`config.mk`:
```
export PLATFORM = ihp-sg13g2
export DESIGN_NAME = reg_file_flat
export DESIGN_NICKNAME = d
export VERILOG_FILES = /design/src/rtl/reg_file_if.sv /design/src/rtl/reg_file.sv /design/src/flat_wrapper.sv
export SDC_FILE = /design/constraint.sdc
export NUM_CORES = 2
export LEC_CHECK = 0
export BUFFER_PORTS_ARGS = -buffer_cell sg13g2_buf_2
export CORE_ASPECT_RATIO = 0.8
export CORE_MARGIN = 24
export CORE_UTILIZATION = 68
export CTS_BUF_LIST = sg13g2_buf_16
export CTS_CLUSTER_SIZE = 8
export DETAILED_ROUTE_END_ITERATION = 7
export HOLD_SLACK_MARGIN = 0.12
export PLACE_DENSITY = 0.89
export SLEW_MARGIN = 5
export SYNTH_ARGS = -nofsm -noshare
export SYNTH_HDL_FRONTEND = slang
export SYNTH_SLANG_ARGS = --single-unit
```
`constraint.sdc`:
```
create_clock -name CLK -period 3.56 [get_ports CLK]
set_clock_uncertainty 0.2 [all_clocks]
set_input_delay 0.534 -clock CLK [delete_from_list [all_inputs] [get_ports CLK]]
set_output_delay 0.534 -clock CLK [all_outputs]
set_load 0.01 [all_outputs]
```
`src/rtl/reg_file_if.sv`:
```
// Register-file access bus: two read ports and one write port.
interface reg_file_if #(
  parameter int unsigned DATA_W = 32,
  parameter int unsigned ADDR_W = 5
);
  logic [ADDR_W-1:0] N1;
  logic [ADDR_W-1:0] N2;
  logic [ADDR_W-1:0] ND;
  logic [DATA_W-1:0] DI;
  logic              WE;
  logic [DATA_W-1:0] Q1;
  logic [DATA_W-1:0] Q2;

  modport master (output N1, output N2, output ND, output DI, output WE,
                  input  Q1, input  Q2);
  modport slave  (input  N1, input  N2, input  ND, input  DI, input  WE,
                  output Q1, output Q2);
endinterface

```
`src/rtl/reg_file.sv`:
```
// Two-read/one-write register file with hardwired-zero register 0.
// Optional write-through forwarding when REG_FILE_BYPASS_EN is defined.
module reg_file #(
  parameter int unsigned DATA_W = 32,
  parameter int unsigned ADDR_W = 5
) (
  input  logic       CLK,
  input  logic       CLRN,
  reg_file_if.slave  bus
);
  localparam int unsigned NREGS = 2 ** ADDR_W;

  logic [DATA_W-1:0] regs_q  [1:NREGS-1];
  logic [DATA_W-1:0] regs_d  [1:NREGS-1];
  logic [DATA_W-1:0] rd_view [NREGS];
  logic [DATA_W-1:0] q1_c;
  logic [DATA_W-1:0] q2_c;
  logic              wr_en_c;

  // A write is only live out of reset and to a non-zero destination.
  always_comb begin
    wr_en_c = CLRN && bus.WE && (bus.ND != '0);
  end

  always_comb begin
    for (int i = 1; i < int'(NREGS); i++) begin
      regs_d[i] = regs_q[i];
      if (wr_en_c && (bus.ND == ADDR_W'(i))) begin
        regs_d[i] = bus.DI;
      end
    end
  end

  always_ff @(posedge CLK or negedge CLRN) begin
    if (!CLRN) begin
      for (int i = 1; i < int'(NREGS); i++) begin
        regs_q[i] <= '0;
      end
    end else begin
      for (int i = 1; i < int'(NREGS); i++) begin
        regs_q[i] <= regs_d[i];
      end
    end
  end

  // Read view with register 0 tied to zero.
  always_comb begin
    rd_view[0] = '0;
    for (int i = 1; i < int'(NREGS); i++) begin
      rd_view[i] = regs_q[i];
    end
  end

  always_comb begin
    q1_c = rd_view[bus.N1];
    q2_c = rd_view[bus.N2];
`ifdef REG_FILE_BYPASS_EN
    if (wr_en_c && (bus.N1 == bus.ND)) q1_c = bus.DI;
    if (wr_en_c && (bus.N2 == bus.ND)) q2_c = bus.DI;
`else
`endif
  end

  assign bus.Q1 = q1_c;
  assign bus.Q2 = q2_c;
endmodule

```
`src/flat_wrapper.sv`:
```
// flat-port wrapper written by rule: the top's interface ports become plain ports
module reg_file_flat 
#(
  parameter int unsigned DATA_W = 32,
  parameter int unsigned ADDR_W = 5
)
  (CLK, CLRN, bus_N1, bus_N2, bus_ND, bus_DI, bus_WE, bus_Q1, bus_Q2);
  reg_file_if #(.DATA_W(DATA_W), .ADDR_W(ADDR_W)) bus_i ();
  input  logic CLK;
  input  logic CLRN;
  input wire logic [$bits(bus_i.N1)-1:0] bus_N1;
  input wire logic [$bits(bus_i.N2)-1:0] bus_N2;
  input wire logic [$bits(bus_i.ND)-1:0] bus_ND;
  input wire logic [$bits(bus_i.DI)-1:0] bus_DI;
  input wire logic [$bits(bus_i.WE)-1:0] bus_WE;
  output wire logic [$bits(bus_i.Q1)-1:0] bus_Q1;
  output wire logic [$bits(bus_i.Q2)-1:0] bus_Q2;
  assign bus_i.N1 = bus_N1;
  assign bus_i.N2 = bus_N2;
  assign bus_i.ND = bus_ND;
  assign bus_i.DI = bus_DI;
  assign bus_i.WE = bus_WE;
  assign bus_Q1 = bus_i.Q1;
  assign bus_Q2 = bus_i.Q2;
  reg_file #(.DATA_W(DATA_W), .ADDR_W(ADDR_W)) u_core (.CLK(CLK), .CLRN(CLRN), .bus(bus_i));
endmodule
```
## Yosys cells after proc, flatten, opt, wreduce, memory -nomap -nowiden

Cells that the tools add are included.

| operators by class | value |
|---|---|
| magnitude comparators | 2 |
| equal/unequal tests | 31 |
| muxes and demuxes | 6 |
| bitwise operators | 2 |
| reductions and logical operators | 34 |

Operators by type and width:

| operator | count |
|---|---|
| 32-bit binary-select mux with 5-bit select | 2 |
| 32-bit two-way mux | 4 |
| 5-bit == test, second input constant | 16 |
| 5-bit by 4-bit == test with 1-bit output, second input constant | 8 |
| 1-bit logical AND | 33 |
| 5-bit by 3-bit == test with 1-bit output, second input constant | 4 |
| 6-bit greater-or-equal comparator, second input constant | 2 |
| 5-bit inverter with 6-bit output | 2 |
| 5-bit by 2-bit == test with 1-bit output, second input constant | 2 |
| 5-bit by 1-bit == test with 1-bit output, second input constant | 1 |
| 5-bit nonzero test | 1 |

| storage, ports and cells | value |
|---|---|
| bits in registers | 992 |
| output and inout bits | 64 |

## Longest topological paths before layout

| depth | value |
|---|---|
| word-level depth | 4 |
| gate-level depth with buffers | 9 |
| mapped depth without buffers | 5 |

## Least setup slack after synthesis

OpenSTA, ideal clock, no wires.

| path | value |
|---|---|
| path type | input to output |
| start point | input port bus_N1[2] |
| end point | output port bus_Q1[30] |
| arrival time | 1350 ps |
| required time | 2826 ps |
| path slack | 1476 ps |
| stages | 6 |
| cells stage by stage | buf_8 -> buf_8 -> buf_8 -> mux4_1 -> mux2_1 -> mux4_1 |

| between the ends | value |
|---|---|
| longest elaborated chain between the ends | 4 |

RTL lines:

| item | line | text |
|---|---|---|
| start: declaration | flat_wrapper.sv:11 | `input wire logic [$bits(bus_i.N1)-1:0] bus_N1;` |
| 5-bit inverter with 6-bit output (not written as such) | reg_file.sv:55 | `q1_c = rd_view[bus.N1];` |
| 32-bit binary-select mux with 5-bit select | reg_file.sv:55 |  |
| 32-bit two-way mux (not written as such) (2 in a row) | reg_file.sv:55 |  |
| end: declaration | flat_wrapper.sv:16 | `output wire logic [$bits(bus_i.Q1)-1:0] bus_Q1;` |

No other way between the ends. The select of a mux whose other input is x is not followed.

## Worst setup path after layout

| path | value |
|---|---|
| start point | input port bus_N1[1] |
| end point | output port bus_Q1[12] |

Same word-level chain as after synthesis.

==> flow_summary.yaml <==
run_status:
  status: "finished with violations"
  failed_checks: "max-fanout violations"
timing:
  hold_violations: 0
  final-max-slew-violation-count: 0
  fin_setup_tns_ps: 0
  slew_headroom: 0.644
  timing.final.crit_share: 0.899
  clock.fmax_ghz: 0.312
  fanout_violations: 1
  layout_setup_ws_ps: 360
  rsz0062_at_grt: "false"
  setup_viol: 0
  tightest_slew_ps: 893
  period_minus_slack_ps: 3200
yosys:
  synth.most_common_cell: "mux2_1"
  syn_inst: 3754
  synth_top_area_cell: "dfrbpq_1"
  synth_nets: 3804
  synth_area_leaders: "dfrbpq_1 (47%), mux2_1 (21%), mux4_1 (16%), buf_16 (4.3%), buf_8 (3.4%)"
  synth_common_cells: "mux2_1 (1187), dfrbpq_1 (992), mux4_1 (422), buf_8 (147), buf_1 (138)"
  syn_area_sq_um: 103000
  avgSynthCellArea_sq_um: 27.4
  synth-seq-cells: 992
  synth_top_area_share: 0.472
  yosysUniqueCellTypes: 29
  synth_ff_type: "dfrbpq_1"
  yosysWarnings: 1
  ys_seq_area_frac: 0.472
power_and_ir_drop:
  swShare: 0.184
  peakVddDrop_v: 0.00681
  p_int_mw: 26.3
  cellPowerDensity_nw_per_um2: 298
  power_switching_mw: 5.93
  seqPwrFrac: 0.556
  p_leak_nw: 3550
  clkPwrFrac: 0.336
  power_frac_comb: 0.108
setup_path:
  cp_top_family: "buffers and inverters"
  path_buf_inv: 6
  cpPeakStageDelay_ps: 320
  crit_start: "bus_N1[1]"
  path_class: "input pin to output port"
  crit_chain: "buf_2, buf_2, buf_1, buf_1, buf_1, mux4_1, nor2b_1, nor3_1, nor3_1, a21oi_1, buf_2"
  crit_slowest_cell: "buf_1"
  endpoint_kind: "output port"
  r2r-start: "u_core.rd_view[634]"
  arrival_ps: 2470
  crit_required_ps: 2830
  crit_path_max_fanout: 8
  worst_setup_path_start_kind: "input pin"
route:
  via_count: 38504
  routed_wl_um: 242000
  final_antenna_net_count: 0
  dr.first_iter.drc_count: 3467
  avgRoutedWirePerCell_um: 55.7
  firstDrtPassIters: 5
  post-route-drc-count: 0
  vias_per_cell: 8.84
cts:
  cts_resized: 0
  clockBufferDepth: 4
  h-tree-depth: 5
  cts-hold-fix-buffers: 21
  cts_sinks: 992
  cts-root-buf: "buf_16"
  cts_tree: "done"
  cts_buffers: 173
  cts_setup_buffers: 0
  clock_latency_ps: 410
  path_clk_slew_ps: 20
floorplan:
  tap-cell-count: 0
  dieArea_sq_um: 191000
  ios: 114
  die_h_um: 396
  core-area_sq_um: 150000
  num_rows: 91
  initial_utilization: 0.688
  die_w_um: 483
place:
  dp_cells: 4156
  post-place-ws_ps: 383
  dpl.hpwl_um: 171000
  port_buffers: 113
  gp_congestion: 0.532
finish:
  fill_cells: 5274
  final_nets: 4403
  drive_gt1_frac: 0.100
  largest_reg_flops: 992
  layout.cells.non_filler: 4356
  syn_to_final_growth_pct: 5.17
flow_run:
  drv_cap: 0
worst_hold_path:
  hp-start: "u_core.rd_view[641]"
  hp-class: "flop to flop"
global_routing:
  overflow: 0
  grt_pass1_vias: 38323
  antenna_found_initial: 1
  grt_max_degree: 17
  grt_usage: 0.158
  grt_pass1_wl_um: 344000
==> layout make-up <==
| type | instances | area [sq um] | area share |
|---|---|---|---|
| sequential | 992 | 48600 | 0.449 |
| antenna | 1 | 5.44 | 0.0000503 |
| timing repair buffer | 903 | 7310 | 0.0675 |
| clock buffer | 177 | 8030 | 0.0741 |
| multi-input combinational | 2278 | 44300 | 0.409 |
| inverter | 5 | 30.8 | 0.000285 |
==> cell families after synthesis <==
family | Yosys count | share of synthesized area
multiplexers | 1609 | 0.365
flip-flops | 992 | 0.472
buffers and inverters | 484 | 0.0977
AND/OR/NAND/NOR | 356 | 0.0305
AO/OA/AOI/OAI | 313 | 0.0346
==> power groups by stage <==
stage               clock, mW  sequential [mW]  combinational [mW]
floorplan                   0             17.6                2.64
finish                   10.8             17.9                3.48
global placement            0             17.9                3.25
CTS                      10.7             17.9                3.42
global route             11.1             18.0                3.65
detailed placement          0             17.9                3.32
==> cell usage in the layout (no fill, tap or decap), drive strengths merged <==
cell,count
mux4,422
buf,1058
or2,21
a221oi,87
a22oi,107
nor2b,49
o21ai,53
nor2,91
nand2,47
nand3,12
a21o,17
mux2,1187
dlygate4sd3,22
nand3b,2
nand2b,46
and3,1
and2,23
antennanp,1
a21oi,49
inv,5
dfrbpq,992
nor3,64
==> per-stage QoR <==
| stage | power [mW] | cell area [sq um] | util | hold slack (ps) |
|---|---|---|---|---|
| 2_1_floorplan | 20.3 | 103000 | - | 107 |
| 5_1_grt | 32.8 | 108000 | 0.724 | 131 |
| 3_3_place_gp | 21.1 | 99900 | 0.668 | 118 |
| 6_report | 32.2 | 108000 | 0.724 | 127 |
| 4_1_cts | 32.0 | 108000 | 0.724 | 125 |
| 3_5_place_dp | 21.2 | 99900 | 0.668 | 122 |
==> path summary, 6_finish.rpt <==
check / to / slack (ps) / cells after the start
worst min register to register: u_core.rd_view[641] / 130 / 1
worst max-delay path: bus_Q1[12] / 360 / 11
min in group asynchronous: u_core.rd_view[424] / 240 / 1
worst max register to register: u_core.rd_view[634] / 2850 / 1
max in group asynchronous: u_core.rd_view[791] / 1240 / 8
worst min-delay path: u_core.rd_view[641] / 130 / 1
==> metal layers <==
metal	wire length, um	share of wire	GRT usage	vias to the layer above
Metal2	109000	0.45	0.357	19214
Metal1	-	-	-	16749
Metal5	1920	0.0079	0.00352	-
Metal4	20900	0.086	0.0226	118
Metal3	110000	0.46	0.259	2423
Note: power is estimated with default switching activity, not from simulation.
